--- src/rtl/led_pkg.sv ---
// Shared scheduler state type, source identifiers and default timing constants.
package led_pkg;

    typedef enum logic [2:0] {
        IDLE,
        ARB,
        STREAM,
        DRAIN,
        LATCH
    } sched_state_t;

    localparam logic SRC_HOST     = 1'b0;
    localparam logic SRC_FALLBACK = 1'b1;

    localparam int CLK_PERIOD_NS = 50;
    localparam int LATCH_US      = 300;

endpackage

--- src/rtl/led_frame_scheduler_frame_pacer.sv ---
// Free-running frame period counter with a single-entry pending latch and a consume handshake.
module frame_pacer
    import led_pkg::*;
#(
    parameter int FRAME_PERIOD = 666667
) (
    input  logic i_clk,
    input  logic i_reset,
    input  logic i_consume,
    output logic o_pending
);

    localparam int PC_W = (FRAME_PERIOD > 1) ? $clog2(FRAME_PERIOD) : 1;

    logic [PC_W-1:0] r_period_cnt;
    logic            r_pending;
    logic            w_tick;

    assign w_tick = (r_period_cnt == PC_W'(FRAME_PERIOD - 1));

    // A tick landing on the same clock as a consume re-arms pending.
    always_ff @(posedge i_clk or posedge i_reset) begin
        if (i_reset) begin
            r_period_cnt <= '0;
            r_pending    <= 1'b0;
        end else begin
            r_period_cnt <= w_tick ? '0 : r_period_cnt + 1'b1;
            if (w_tick) begin
                r_pending <= 1'b1;
            end else if (i_consume) begin
                r_pending <= 1'b0;
            end
        end
    end

    assign o_pending = r_pending;

endmodule

--- src/rtl/led_frame_scheduler.sv ---
// Paces frame starts, enforces the LED latch gap and grants one pixel source per frame.
// Define LED_FRAME_STATS_EN to add grant/underrun counters.
module led_frame_scheduler
    import led_pkg::*;
#(
    parameter int FIFO_ADDR_WIDTH = 12,
    parameter int FIFO_DATA_WIDTH = 16,
    parameter int FRAME_WORDS     = 900,
    parameter int FRAME_PERIOD    = 666667,
    parameter int LATCH_TICKS     = LATCH_US * 1000 / CLK_PERIOD_NS,
    parameter int FALLBACK_EN_P   = 1
) (
    input  logic                       clk,
    input  logic                       reset,
    input  logic                       enable,
    input  logic [FIFO_ADDR_WIDTH:0]   src0_count,
    input  logic [FIFO_DATA_WIDTH-1:0] src0_data,
    input  logic                       src0_valid,
    output logic                       src0_read,
    input  logic [FIFO_ADDR_WIDTH:0]   src1_count,
    input  logic [FIFO_DATA_WIDTH-1:0] src1_data,
    input  logic                       src1_valid,
    output logic                       src1_read,
    output logic [FIFO_ADDR_WIDTH:0]   drv_count,
    output logic [FIFO_DATA_WIDTH-1:0] drv_data,
    output logic                       drv_valid,
    input  logic                       drv_read,
    input  logic                       string_active,
    output logic                       frame_src,
    output logic                       frame_busy,
    output logic                       underrun
`ifdef LED_FRAME_STATS_EN
    ,
    output logic [31:0]                frames_src0,
    output logic [31:0]                frames_src1,
    output logic [31:0]                underruns
`endif
);

    localparam int CNT_W = FIFO_ADDR_WIDTH + 1;
    localparam int WC_W  = $clog2(FRAME_WORDS + 1);
    localparam int LC_W  = $clog2(LATCH_TICKS + 1);

    sched_state_t    r_state;
    sched_state_t    w_next_state;
    logic            r_frame_src;
    logic            r_latch_ok;
    logic            r_seen_active;
    logic [WC_W-1:0] r_word_cnt;
    logic [LC_W-1:0] r_latch_cnt;

    logic w_pending;
    logic w_consume;
    logic w_grant;
    logic w_sel;
    logic w_underrun;
    logic w_elig0;
    logic w_elig1;
    logic w_fwd;
    logic w_last_word;
    logic w_gap_done;

    frame_pacer #(
        .FRAME_PERIOD(FRAME_PERIOD)
    ) u_pacer (
        .i_clk    (clk),
        .i_reset  (reset),
        .i_consume(w_consume),
        .o_pending(w_pending)
    );

    assign w_elig0     = (src0_count >= CNT_W'(FRAME_WORDS));
    assign w_elig1     = (FALLBACK_EN_P != 0) && (src1_count >= CNT_W'(FRAME_WORDS));
    assign w_last_word = drv_read && (r_word_cnt == WC_W'(FRAME_WORDS - 1));
    assign w_gap_done  = !string_active && (r_latch_cnt == LC_W'(LATCH_TICKS - 1));

    always_ff @(posedge clk or posedge reset) begin
        if (reset) begin
            r_state <= IDLE;
        end else begin
            r_state <= w_next_state;
        end
    end

    always_comb begin
        w_next_state = r_state;
        w_grant      = 1'b0;
        w_sel        = SRC_HOST;
        w_underrun   = 1'b0;
        w_consume    = 1'b0;
        case (r_state)
            IDLE: begin
                if (w_pending && enable && r_latch_ok) begin
                    w_next_state = ARB;
                end
            end
            ARB: begin
                w_consume = 1'b1;
                if (w_elig0) begin
                    w_grant      = 1'b1;
                    w_sel        = SRC_HOST;
                    w_next_state = STREAM;
                end else if (w_elig1) begin
                    w_grant      = 1'b1;
                    w_sel        = SRC_FALLBACK;
                    w_next_state = STREAM;
                end else begin
                    w_underrun   = 1'b1;
                    w_next_state = IDLE;
                end
            end
            STREAM: begin
                if (w_last_word) begin
                    w_next_state = DRAIN;
                end
            end
            // Strings must have been seen busy before their falling edge starts the gap.
            DRAIN: begin
                if (r_seen_active && !string_active) begin
                    w_next_state = LATCH;
                end
            end
            LATCH: begin
                if (w_gap_done) begin
                    w_next_state = IDLE;
                end
            end
            default: w_next_state = IDLE;
        endcase
    end

    always_ff @(posedge clk or posedge reset) begin
        if (reset) begin
            r_frame_src   <= SRC_HOST;
            r_word_cnt    <= '0;
            r_latch_cnt   <= '0;
            r_latch_ok    <= 1'b1;
            r_seen_active <= 1'b0;
        end else begin
            if (w_grant) begin
                r_frame_src   <= w_sel;
                r_word_cnt    <= '0;
                r_latch_ok    <= 1'b0;
                r_seen_active <= 1'b0;
            end else begin
                if (r_state == STREAM && drv_read && r_word_cnt != WC_W'(FRAME_WORDS)) begin
                    r_word_cnt <= r_word_cnt + 1'b1;
                end
                if (r_state == DRAIN && string_active) begin
                    r_seen_active <= 1'b1;
                end
                if (r_state == LATCH && w_gap_done) begin
                    r_latch_ok <= 1'b1;
                end
            end
            // Any busy clock during the gap restarts the count.
            if (r_state == LATCH) begin
                r_latch_cnt <= string_active ? '0 : r_latch_cnt + 1'b1;
            end else begin
                r_latch_cnt <= '0;
            end
        end
    end

    assign w_fwd      = (r_state == STREAM) || (r_state == DRAIN);
    assign drv_count  = (r_state == STREAM) ? (r_frame_src ? src1_count : src0_count) : '0;
    assign src0_read  = w_fwd && drv_read && (r_frame_src == SRC_HOST);
    assign src1_read  = w_fwd && drv_read && (r_frame_src == SRC_FALLBACK);
    assign drv_valid  = w_fwd && (r_frame_src ? src1_valid : src0_valid);
    assign drv_data   = w_fwd ? (r_frame_src ? src1_data : src0_data) : '0;
    assign frame_src  = r_frame_src;
    assign frame_busy = w_grant || (r_state == STREAM) || (r_state == DRAIN) || (r_state == LATCH);
    assign underrun   = w_underrun;

`ifdef LED_FRAME_STATS_EN
    logic [31:0] r_frames_src0;
    logic [31:0] r_frames_src1;
    logic [31:0] r_underruns;

    always_ff @(posedge clk or posedge reset) begin
        if (reset) begin
            r_frames_src0 <= '0;
            r_frames_src1 <= '0;
            r_underruns   <= '0;
        end else begin
            if (w_grant && w_sel == SRC_HOST) begin
                r_frames_src0 <= r_frames_src0 + 32'd1;
            end
            if (w_grant && w_sel == SRC_FALLBACK) begin
                r_frames_src1 <= r_frames_src1 + 32'd1;
            end
            if (w_underrun) begin
                r_underruns <= r_underruns + 32'd1;
            end
        end
    end

    assign frames_src0 = r_frames_src0;
    assign frames_src1 = r_frames_src1;
    assign underruns   = r_underruns;
`endif

endmodule

--- config.mk ---
export PLATFORM = asap7
export DESIGN_NAME = led_frame_scheduler
export DESIGN_NICKNAME = d
export VERILOG_FILES = /design/src/rtl/led_pkg.sv /design/src/rtl/led_frame_scheduler_frame_pacer.sv /design/src/rtl/led_frame_scheduler.sv
export SDC_FILE = /design/constraint.sdc
export NUM_CORES = 1
export LEC_CHECK = 0
export ABC_AREA = 1
export ABC_CLOCK_PERIOD_IN_PS = 230
export BUFFER_PORTS_ARGS = -buffer_cell BUFx3_ASAP7_75t_R
export CAP_MARGIN = 20
export CORE_ASPECT_RATIO = 0.9
export CORE_MARGIN = 3
export CORE_UTILIZATION = 40
export CORNER = BC
export CTS_BUF_LIST = BUFx16f_ASAP7_75t_R
export CTS_CLUSTER_SIZE = 40
export DETAILED_ROUTE_END_ITERATION = 8
export PLACE_DENSITY_LB_ADDON = 0.05
export SKIP_LAST_GASP = 1
export SLEW_MARGIN = 20
export SYNTH_ARGS = -nofsm -noshare
export SYNTH_HDL_FRONTEND = slang
export SYNTH_SLANG_ARGS = --single-unit
--- constraint.sdc ---
# times in ps, capacitances in fF
create_clock -name clk -period 230 [get_ports clk]
set_input_delay 23 -clock clk [delete_from_list [all_inputs] [get_ports clk]]
set_output_delay 23 -clock clk [all_outputs]
set_load 0.5 [all_outputs]
# After elaboration in Yosys (flattened, before gate mapping)
# Cells that the tools add are included.
classes:
  add_sub_neg: 3
  order_cmp: 2
  eq_ne: 12
  muxes: 32
  n_bitwise: 1
  reduce_logical: 24
ops:
  columns: ["cell", "n"]
  rows:
  - ["2-to-1 mux 13 bit", 4]
  - ["2-to-1 mux 16 bit", 2]
  - [">= comparator 13 x 10 -> 1 bit (second input constant)", 2]
  - ["adder 20 x 1 -> 20 bit (second input constant)", 1]
  - ["== test 20 bit (second input constant)", 1]
  - ["2-to-1 mux 10 bit", 2]
  - ["2-to-1 mux 20 bit", 1]
  - ["2-to-1 mux 1 bit", 16]
  - ["case mux 3 bit (5 select lines)", 1]
  - ["adder 13 x 1 -> 13 bit (second input constant)", 1]
  - ["== test 13 bit (second input constant)", 1]
  - ["logical AND 1 bit", 13]
  - ["2-to-1 mux 3 bit", 4]
  - ["adder 10 x 1 -> 10 bit (second input constant)", 1]
  - ["== test 10 bit (second input constant)", 1]
  - ["inequality test 10 bit (second input constant)", 1]
  - ["inequality test 2 bit (second input constant)", 4]
  - ["nonzero test 2 bit", 4]
  - ["== test 3 x 2 -> 1 bit (second input constant)", 2]
  - ["logical OR 1 bit", 4]
  - ["2-to-1 mux 2 bit", 2]
  - ["AND reduction 4 bit", 1]
  - ["== test 3 x 1 -> 1 bit (second input constant)", 1]
  - ["== test 3 bit (second input constant)", 1]
  - ["3 further kinds", 3]
totals:
  register_bits: 50
  inputBits: 65
  out_inout_bits: 35
  elab_cells: 82

# Longest topological paths before layout
# Gate-level depths: netlist of run 1.
depth:
  ltp_word: 7
  depth_mapped: 8
  depth_no_buf: 8

# By module
# Synthesis of run 1 repeated with hierarchy kept, for this count alone.
hier_totals:
  hier_cells: 468
  hier_area_um2: 58.510
modules_own_cells:
  columns: ["mod", "instances", "cells_per_inst", "area_per_inst_um2", "seq_area_each_um2"]
  rows:
  - ["led_frame_scheduler", 1, 322, 37.150, 10.993]
  - ["frame_pacer", 1, 146, 21.360, 7.961]

# Worst setup path after synthesis of run 1
# OpenSTA, ideal clock, no wires.
synth_path:
  kind: "register to register"
  from: "register r_state[0]"
  to: "register r_word_cnt[8]"
  setup_time_ps: 15.0
  arrival_ps: 180.5
  t_required_ps: 215.0
  setup_slack_ps: 34.5
  stages_incl_launch_ff: 8
  path_buffers: 0
  period_less_slack_ps: 195.5
  cell_sequence: "DFFASRHQNx1 > NAND2x2 > NOR2x2 > AND2x2 > OAI21x1 > NOR3x1 > AND2x2 > NOR2x2"
synth_via:
  elab_chain_cells: 4
  word_cells_on_any_way: 7
  cone_classes: "eq/ne (2); mux (2); reduce/logical (3)"
synth_lines:
  columns: ["item", "line", "text"]
  rows:
  - ["start: declaration", "led_frame_scheduler.sv:44", "sched_state_t r_state;"]
  - ["start signal: assignment", "led_frame_scheduler.sv:81", "r_state <= w_next_state;"]
  - ["== test 3 x 2 -> 1 bit", "led_frame_scheduler.sv:146", "if (r_state == STREAM && drv_read && r_word_cnt != WC_W'(FRAME_WORDS)) begin"]
  - ["logical AND 1 bit (2 in series)", "led_frame_scheduler.sv:146", null]
  - ["nonzero test 2 bit (no source line)", null, null]
  - ["end signal: assignment", "led_frame_scheduler.sv:147", "r_word_cnt <= r_word_cnt + 1'b1;"]
  - ["end: declaration", "led_frame_scheduler.sv:49", "logic [WC_W-1:0] r_word_cnt;"]
# Parallel ways exist; a longest one is shown, timed or not.
# A chain may end at the register's enable or synchronous reset.

# Final worst setup path of run 1
layout_path:
  from: "register r_state[2]"
  to: "output frame_busy"
layout_via:
  elab_chain_cells: 5
  word_cells_on_any_way: 8
  cone_classes: "eq/ne (4); mux (1); reduce/logical (3)"
layout_lines:
  columns: ["item", "line", "text"]
  rows:
  - ["== test 3 x 1 -> 1 bit", "led_frame_scheduler.sv:91", "case (r_state)"]
  - ["2-to-1 mux 1 bit", "led_frame_scheduler.sv:91", null]
  - ["logical OR 1 bit (2 in series)", "led_frame_scheduler.sv:172", "assign frame_busy = w_grant || (r_state == STREAM) || (r_state == DRAIN) || (r_state == LATCH);"]
  - ["logical OR 1 bit *", "led_frame_scheduler.sv:172", null]
  - ["end: declaration", "led_frame_scheduler.sv:30", "output logic frame_busy,"]
# Mark *: on every way between the ends. The rest lies on a longest branch, timed or not.

==> impl_metrics.ini, run 1 <==
[status]
outcome = finished clean

[floorplan]
io_pins = 100
die_x_um = 18.07
num_rows = 39
core-area_um2 = 126.8
initial_core_util_pct = 41.37
die_h_um = 16.86
die_area_um2 = 304.7

[logic_synthesis]
synth_top_cells_by_area = DFFASRHQNx1 (36%), OA21x2 (7.8%), AND2x2 (7.3%)
ys_ff_latch = 50
syn_inst = 410
synthAdderAreaFrac_pct = 0
synth-compound-area-share_pct = 17.90
yosys.area.top_type = DFFASRHQNx1
synthFlopType = DFFASRHQNx1
synth_comb_area_leader = simple AND/OR/NAND/NOR gates
ys_async_sr_fraction_pct = 100.0
synthSimpleGateAreaFrac_pct = 35.66
synth.avg_cell_area_um2 = 0.1279
yosysTopAreaCellShare_pct = 36.13
synth-xor-area-share_pct = 3.391
ys_warn_count = 1
post-synth-top-count-cell = INVx1
synthTopCellsByCount = INVx1 (52), DFFASRHQNx1 (50), AND2x2 (44), OA21x2 (40), NOR2x1 (34)
ys_types = 33
yosysSeqAreaShare_pct = 36.13
syn_area_um2 = 52.46

[critical_path]
cp_top_family = simple AND/OR/NAND/NOR gates
critical_path_class = reg -> out
r2r_start = r_word_cnt[2]$_DFFE_PP0P_
r2r_slack_ps = 25
path_max_fanout = 5
cpMaxStageDelayCell = DFFASRHQNx1
rr_worst_depth = 7
crit_path_end_kind = primary output
critPathBufInv = 2
cpPeakStageDelay_ps = 47
startpoint_type = flop
cp.required_ps = 207
crit_arrival_ps = 195
regToRegEndpoint = r_word_cnt[8]$_DFFE_PP0P_
cp_cell_sequence = NAND2x1 -> NOR2x1 -> OAI21x1 -> INVx1 -> OR3x1 -> BUFx3

[power]
p_clk_share_pct = 56.7
seq_power_share_pct = 33.0
power_density_mw_per_mm2 = 8912
leakage_nw = 40.95
p_int_mw = 0.4377
max-vdd-ir-drop_v = 0.005237
power.switching_mw = 0.1635
p_comb_share_pct = 10.3
p_sw_share_pct = 27.19

[global_route]
grt_max_degree = 33
grt_first_pass_wirelength_mm = 1.981
grt-ovfl-total = 0
first_global_vias = 3699
grt_use_total_pct = 5.119

[sta]
finClkSkew_ps = 3.659
hold_viol = 0
setup_viol = 0
holdWs_ps = 12.66
final.period_utilization_pct = 94.64
min_period_ps = 217.7
fin_ws_ps = 12.33
rsz0062_at_grt = false
max_freq_mhz = 4594
fin_setup_tns_ps = 0
worstMarginPinSlew_ps = 108.0
slew_headroom_pct = 66.26
drv_slew = 0

[routing]
avgRoutedWirePerCell_um = 1.997
drtIter0Drc = 57
drc = 0
route.m3.wl_um = 548
wl_m2_um = 515
m4WireLength_um = 117
vias_per_cell = 6.159
antenna_left = 0
dr_total_vias = 3960
finalWirelength_mm = 1.284
dr.pass1.iters = 2

[clock_network]
insertion_delay_ps = 34
clock_path_buffers = 2
hold_buffers = 0
path_clk_slew_ps = 10
cts.sinks = 50
cts_tree = done
clockRootBuffer = BUFx16f
cts_buffers = 5
h-tree-depth = 2

[placement]
post-dp-hpwl_mm = 1.075
gp_congestion = 0.5298
dpl_cell_area_um2 = 65.44
post-place-ws_ps = 26.84
io_buffers = 99

[cells_and_area]
final_nets = 629
drive_gt1_share_pct = 41.59
area_delta_synth_final_pct = 28.60
final_cell_area_um2 = 67.46
antenna_cells = 0

[worst_hold_path]
hold_class = in -> async

[flow_run]
drv_cap = 0
-- metrics by stage --
step                      cells  utilization (%)  power, mW
after floorplan             459                -     0.2251
after global placement      633            51.60     0.2639
after detailed placement    633            51.60     0.2644
after CTS                   642            53.13     0.6089
after global routing        643            53.20     0.6235
final                       643            53.20     0.6012
-- area by class of cell --
type / instances / area [µm²]
fillers: 717 / 59.34
multi-input cells: 290 / 29.87
flip-flops and latches: 50 / 18.95
repair buffers: 110 / 9.681
inverters: 57 / 2.639
well taps: 78 / 2.274
tie cells: 50 / 2.187
clock buffers: 5 / 1.604
clock inverters: 3 / 0.2479
-- power by group through the flow --
stage          combinational, mW  clock, mW  sequential, mW
2_1_floorplan             0.0223          0           0.203
3_3_place_gp              0.0614          0           0.203
3_5_place_dp              0.0618          0           0.203
4_1_cts                   0.0619      0.349           0.198
5_1_grt                   0.0654      0.360           0.198
6_report                  0.0620      0.341           0.198
-- timing repair --
action / CTS / global route
setup endpoints to repair: 1 / 1
gates resized for setup: 0 / 0
setup buffers: 1 / 1
-- cells in the final DEF, fill, tap and decap left out, drive strengths merged --
cell         n
INV         60
AND3        35
DFFASRHQN   50
NAND3        9
XNOR2        4
AND2        45
NAND2       34
OAI21       20
NOR2        40
OR3          3
TIEHI       50
AND4         5
BUF        115
AND5         1
OR4          5
OA21        40
XOR2         7
AOI21        7
OR2          5
AOI211       1
AOI22        1
NOR3         7
AO21        21
-- registers in the layout (all words and copies together) (netlist names) --
signal and count:
frame_src 1, u_pacer.o_pending 1, u_pacer.r_period_cnt 20, r_word_cnt 10, r_latch_ok 1, r_state 3, r_latch_cnt 13, r_seen_active 1
-- logic make-up (layout without fill, tap and decap cells) --
kind of cell | after synthesis | in the layout
AND/OR/NAND/NOR | 189 | 189
AO/OA/AOI/OAI | 90 | 90
buffers and inverters | 69 | 175
flip-flops | 50 | 50
XOR/XNOR | 11 | 11
other | 1 | 50
-- metal layers --
layer / vias up / track usage [%] / part of all wire (%)
M1: 1585 / - / -
M2: 2118 / 11.09 / 40
M3: 196 / 9.123 / 43
M4: 61 / 2.345 / 9.1
M5: 0 / 2.665 / 7.9
M6: 0 / 0 / 0
M7: - / 0 / 0
-- worst max-delay path by stage --
stage | endpoint | startpoint | slack [ps] | cells past startpoint
after global routing | frame_busy | r_state[2]$_DFFE_PP0P_ | 4 | 6
final | frame_busy | r_state[2]$_DFFE_PP0P_ | 12 | 6
after floorplan | r_word_cnt[8]$_DFFE_PP0P_ | r_state[0]$_DFFE_PP0P_ | 35 | 7
after global placement | r_word_cnt[8]$_DFFE_PP0P_ | r_word_cnt[2]$_DFFE_PP0P_ | 29 | 7
after CTS | frame_busy | r_state[2]$_DFFE_PP0P_ | 0.8 | 6
after detailed placement | frame_busy | r_state[1]$_DFFE_PP0P_ | 27 | 6
No activity file was read; power rests on OpenSTA's default activity.
==> inputs of run 2 (changes only) <==
- CTS_CLUSTER_SIZE: 40 -> 14
- REMOVE_ABC_BUFFERS: unset -> 1
==> run 2 against run 1 <==
Against the previous run: fmax about the same; global-route usage unchanged; register-to-register slack about the same; sequential power about the same; largest cell class unchanged; highest routed layer unchanged; core utilization increased by 0.092 points; critical path depth unchanged; worst hold slack got worse by 4.4 ps; worst setup slack got worse by 0.20 ps; critical endpoint unchanged; die area unchanged; combinational power decreased by 0.8%; clock skew decreased by 0.63 ps; cell area increased by 0.17%.
==> impl_metrics.ini, run 2 (synthesis results as in run 1) <==
[floorplan]
initial_core_util_pct = 41.37
core-area_um2 = 126.8
die_area_um2 = 304.7
io_pins = 100
num_rows = 39
die_h_um = 16.86
die_x_um = 18.07

[routing]
dr_total_vias = 4019
drc = 0
avgRoutedWirePerCell_um = 2.019
antenna_left = 0
vias_per_cell = 6.260
drtIter0Drc = 48
finalWirelength_mm = 1.296
dr.pass1.iters = 2

[placement]
post-place-ws_ps = 29.23
gp_congestion = 0.5438
dp.cells = 632
post-dp-hpwl_mm = 1.071
io_buffers = 99

[power]
p_sw_share_pct = 28.15
power_density_mw_per_mm2 = 9060
power.switching_mw = 0.1723
p_int_mw = 0.4399
p_comb_share_pct = 10.0
seq_power_share_pct = 32.4
max-vdd-ir-drop_v = 0.004935
p_clk_share_pct = 57.6
leakage_nw = 40.83

[sta]
max_freq_mhz = 4590
drv_slew = 0
worstMarginPinSlew_ps = 88.64
hold_viol = 0
setup_viol = 0
fin_ws_ps = 12.14
finClkSkew_ps = 3.028
min_period_ps = 217.9
slew_headroom_pct = 72.30
rsz0062_at_grt = false
holdWs_ps = 8.282
fin_setup_tns_ps = 0
final.period_utilization_pct = 94.72

[cells_and_area]
largest_register_ffs = 20
final_nets = 628
area_delta_synth_final_pct = 28.82
mostFrequentLayoutCells = BUFx3 (109), INVx1 (52), DFFASRHQNx1 (50), TIEHIx1 (50), AND2x2 (44)
reg_top3 = u_pacer.r_period_cnt x20, r_latch_cnt x13, r_word_cnt x10
final_cells = 642
top_register = u_pacer.r_period_cnt
layout_commonest_cell = BUFx3
drive_gt1_share_pct = 41.49
antenna_cells = 0

[global_route]
top_usage_layer = M2
grt_use_total_pct = 5.119
grt_use_m4_pct = 2.101
grt_first_pass_wirelength_mm = 1.980
grtUsagem2_pct = 11.28
first_global_vias = 3640
grt_use_m3_pct = 9.231
grt_max_degree = 33
grt-ovfl-total = 0

[critical_path]
path_max_fanout = 5
startpoint_type = flop
cp.required_ps = 207
cp_cell_sequence = NAND2x1 -> NOR2x1 -> OAI21x1 -> INVx1 -> OR3x1 -> BUFx3
crit_path_end_kind = primary output
r2r_start = r_word_cnt[2]$_DFFE_PP0P_
cpPeakStageDelay_ps = 48
critical_path_class = reg -> out
cpMaxStageDelayCell = DFFASRHQNx1
r2r_slack_ps = 26
regToRegEndpoint = r_word_cnt[8]$_DFFE_PP0P_
rr_worst_depth = 7
crit_arrival_ps = 195

[clock_network]
cts.sinks = 50
path_clk_slew_ps = 11
hold_buffers = 0
clock_path_buffers = 2
h-tree-depth = 2
cts_buffers = 5
insertion_delay_ps = 34
cts_tree = done
clockRootBuffer = BUFx16f

[status]
outcome = finished clean

[flow_run]
drv_cap = 0

[worst_hold_path]
hold_class = in -> async
## run 2: changes by cell type in the layout (fill, tap and decap cells not counted), sizes merged
cell,before,now
BUF,115,114
CKINVDC,0,1
INV,60,59
## run 2: how the worst max path moves through the flow
| stage | start | end | depth (start not counted) |
|---|---|---|---|
| final | r_state[2]$_DFFE_PP0P_ | frame_busy | 6 |
| after detailed placement | r_word_cnt[2]$_DFFE_PP0P_ | r_word_cnt[8]$_DFFE_PP0P_ | 7 |
| after global routing | r_state[2]$_DFFE_PP0P_ | frame_busy | 6 |
| after floorplan | frame_src$_DFFE_PP0P_ | drv_count[0] | 3 |
| after CTS | r_state[2]$_DFFE_PP0P_ | frame_busy | 6 |
| after global placement | r_word_cnt[2]$_DFFE_PP0P_ | r_word_cnt[8]$_DFFE_PP0P_ | 7 |
## run 2: final cells by class
class,instances,area [µm²]
clock buffers,5,1.604
clock inverters,3,0.5103
fillers,712,59.22
inverters,57,2.639
multi-input cells,290,29.87
flip-flops and latches,50,18.95
well taps,78,2.274
tie cells,50,2.187
repair buffers,109,9.535
## run 2: through the flow
stage | cell area, µm² | util [%] | power, mW
after floorplan | 53.65 | - | 0.2251
after global placement | 65.29 | 51.49 | 0.2635
after detailed placement | 65.29 | 51.49 | 0.2638
after CTS | 67.49 | 53.23 | 0.6178
after global routing | 67.58 | 53.29 | 0.6325
final | 67.58 | 53.29 | 0.6123
## run 2: worst max-delay path: cells and delay by family, from the launching register on
| family | cells | cell delay [ps] |
|---|---|---|
| AND/OR/NAND/NOR | 3 | 66 |
| flip-flops | 1 | 48 |
| buffers and inverters | 2 | 34 |
| AO/OA/AOI/OAI | 1 | 12 |
## run 2: per-layer routing
layer	routed length [µm]	share of wire, %	up-vias
M7	0	0	-
M6	0	0	0
M5	97	7.5	0
M4	118	9.1	67
M3	564	44	195
M2	515	40	2175
M1	-	-	1582
## run 2: power groups by stage
stage | registers (mW) | clock network [mW] | logic (mW)
after global placement | 0.203 | 0 | 0.0609
after detailed placement | 0.203 | 0 | 0.0612
after floorplan | 0.203 | 0 | 0.0223
after global routing | 0.198 | 0.370 | 0.0646
after CTS | 0.198 | 0.358 | 0.0614
final | 0.198 | 0.353 | 0.0615
## run 2: repair_timing
item / 4_1_cts / 5_1_grt
hold endpoints to repair: 0 / 0
setup endpoints to repair: 1 / 1
gates resized for setup: 0 / 0
setup buffers: 1 / 1
==> inputs of run 3 (changes only) <==
- CELL_PAD_IN_SITES_DETAIL_PLACEMENT: unset -> 1
- CELL_PAD_IN_SITES_GLOBAL_PLACEMENT: unset -> 2
- CORE_UTILIZATION: 40 -> 35
==> run 3 against run 2 <==
Against the previous run: sequential power barely moved; global-route usage rose by 0.22 points; largest power group unchanged; combinational power up 1%; via count increased by 1.9%; sequential share of layout area decreased by 0.072 points; sequential cell count unchanged; register-to-register slack gained 7 ps; first-iteration DRC count rose by 23%; clock-buffer cell count did not move; non-clock buffer count is 3 higher; worst hold slack improved by 2.4 ps.
==> impl_metrics.ini, run 3 (synthesis results as in run 1) <==
[status]
outcome = finished clean

[cells_and_area]
largest_register_ffs = 20
final_nets = 631
antenna_cells = 0
multi_input_area_um2 = 29.87
area_delta_synth_final_pct = 29.15
fill_cells = 1013
regArea_um2 = 18.95
final_cells = 651
top_register = u_pacer.r_period_cnt
layout_commonest_cell = BUFx3
mostFrequentLayoutCells = BUFx3 (112), INVx1 (52), DFFASRHQNx1 (50), TIEHIx1 (50), AND2x2 (44)
reg_top3 = u_pacer.r_period_cnt x20, r_latch_cnt x13, r_word_cnt x10
drive_gt1_share_pct = 41.80

[critical_path]
path_max_fanout = 20
r2r_start = r_state[1]$_DFFE_PP0P_
critPathBufInv = 3
r2r_slack_ps = 33
cp_cell_sequence = INVx1 -> NOR2x1 -> BUFx3 -> OA21x2 -> OA21x2 -> BUFx3
crit_arrival_ps = 198
cpPeakStageDelay_ps = 52
cp.required_ps = 207
startpoint_type = flop
regToRegEndpoint = r_word_cnt[9]$_DFFE_PP0P_
rr_worst_depth = 9
critical_path_class = reg -> out
cp_top_family = buffers and inverters
cpMaxStageDelayCell = DFFASRHQNx1
crit_path_end_kind = primary output

[floorplan]
io_pins = 100
die_x_um = 18.90
die_area_um2 = 333.0
initial_core_util_pct = 35.99
die_h_um = 17.61
num_rows = 42
core-area_um2 = 145.7

[clock_network]
cts_buffers = 5
cts_tree = done
clock_path_buffers = 2
h-tree-depth = 2
insertion_delay_ps = 35
cts.sinks = 50
clockRootBuffer = BUFx16f
path_clk_slew_ps = 11

[global_route]
first_global_vias = 3844
grt-ovfl-total = 0
grt_max_degree = 33
grt_use_total_pct = 5.338
grt_first_pass_wirelength_mm = 2.223

[placement]
dp.cells = 641
io_buffers = 99
post-dp-hpwl_mm = 1.214
gp_congestion = 0.5167

[power]
leakage_nw = 41.15
max-vdd-ir-drop_v = 0.004810
power_density_mw_per_mm2 = 8941
total_power_mw = 0.6058

[flow_run]
drv_cap = 0

[routing]
vias_per_cell = 6.293
dr_total_vias = 4097
antenna_left = 0
m4WireLength_um = 142
finalWirelength_mm = 1.462
topRoutingLayerUsed = M5
route.m3.wl_um = 589
wl_m2_um = 631
drtIter0Drc = 59
dr.pass1.iters = 3
drc = 0
avgRoutedWirePerCell_um = 2.246

[worst_hold_path]
hold_class = in -> async

[sta]
slew_headroom_pct = 66.84
finClkSkew_ps = 3.536
min_period_ps = 221.0
worstMarginPinSlew_ps = 106.1
fin_setup_tns_ps = 0
drv_slew = 0
max_freq_mhz = 4525
rsz0062_at_grt = false
final.period_utilization_pct = 96.08
setup_viol = 0
hold_viol = 0
## run 3: per-stage QoR
stage / cell area, µm² / util (%) / worst slack [ps] / hold slack, ps
after global routing: 67.75 / 46.49 / 2.475 / 12.52
after CTS: 67.58 / 46.37 / 5.736 / 10.62
final: 67.75 / 46.49 / 9.022 / 10.71
after floorplan: 53.65 / - / -19.33 / 36.35
after detailed placement: 65.73 / 45.10 / 36.58 / 39.31
after global placement: 65.73 / 45.10 / 37.75 / 39.59
## run 3: area by class of cell
class | count | share of cell area (%)
sequential | 50 | 27.98
timing repair buffer | 112 | 14.46
clock inverter | 3 | 0.3658
tie | 50 | 3.228
multi-input combinational | 290 | 44.09
inverter | 57 | 3.895
tap | 84 | 3.615
clock buffer | 5 | 2.367
## run 3: power breakdown
group / switching (mW) / internal, mW / total (mW)
Sequential: 0.0000992 / 0.198 / 0.198
Combinational: 0.0286 / 0.0335 / 0.0621
Clock: 0.140 / 0.206 / 0.345
Total: 0.168 / 0.437 / 0.606
## run 3: worst max-delay path by stage
stage / from / end / slack (ps) / depth (start not counted)
global route: r_state[2]$_DFFE_PP0P_ / drv_data[0] / 2 / 6
floorplan: frame_src$_DFFE_PP0P_ / drv_count[0] / -19 / 3
detailed placement: r_word_cnt[3]$_DFFE_PP0P_ / r_word_cnt[9]$_DFFE_PP0P_ / 37 / 8
CTS: r_state[1]$_DFFE_PP0P_ / frame_busy / 6 / 6
global placement: r_state[0]$_DFFE_PP0P_ / r_word_cnt[0]$_DFFE_PP0P_ / 38 / 7
finish: r_state[2]$_DFFE_PP0P_ / drv_data[0] / 9 / 6
## run 3: worst register-to-register path, delay by kind of cell (launching register included)
kind / cells / stage delay (ps)
AOI/OAI and AO/OA: 2 / 30
buffers and inverters: 4 / 69
DFF: 1 / 44
and+or+nand+nor: 3 / 41
## run 3: what timing repair did
action                     4_1_cts  5_1_grt
setup endpoints to repair        0        1
setup buffers                    0        2
resized for setup                0        0
hold buffers                     0        0
## run 3: layer usage
metal / global-route usage [%] / vias to the layer above
M6: 0 / 0
M5: 2.361 / 0
M3: 9.050 / 192
M1: - / 1589
M7: 0 / -
M2: 12.12 / 2260
M4: 2.736 / 56
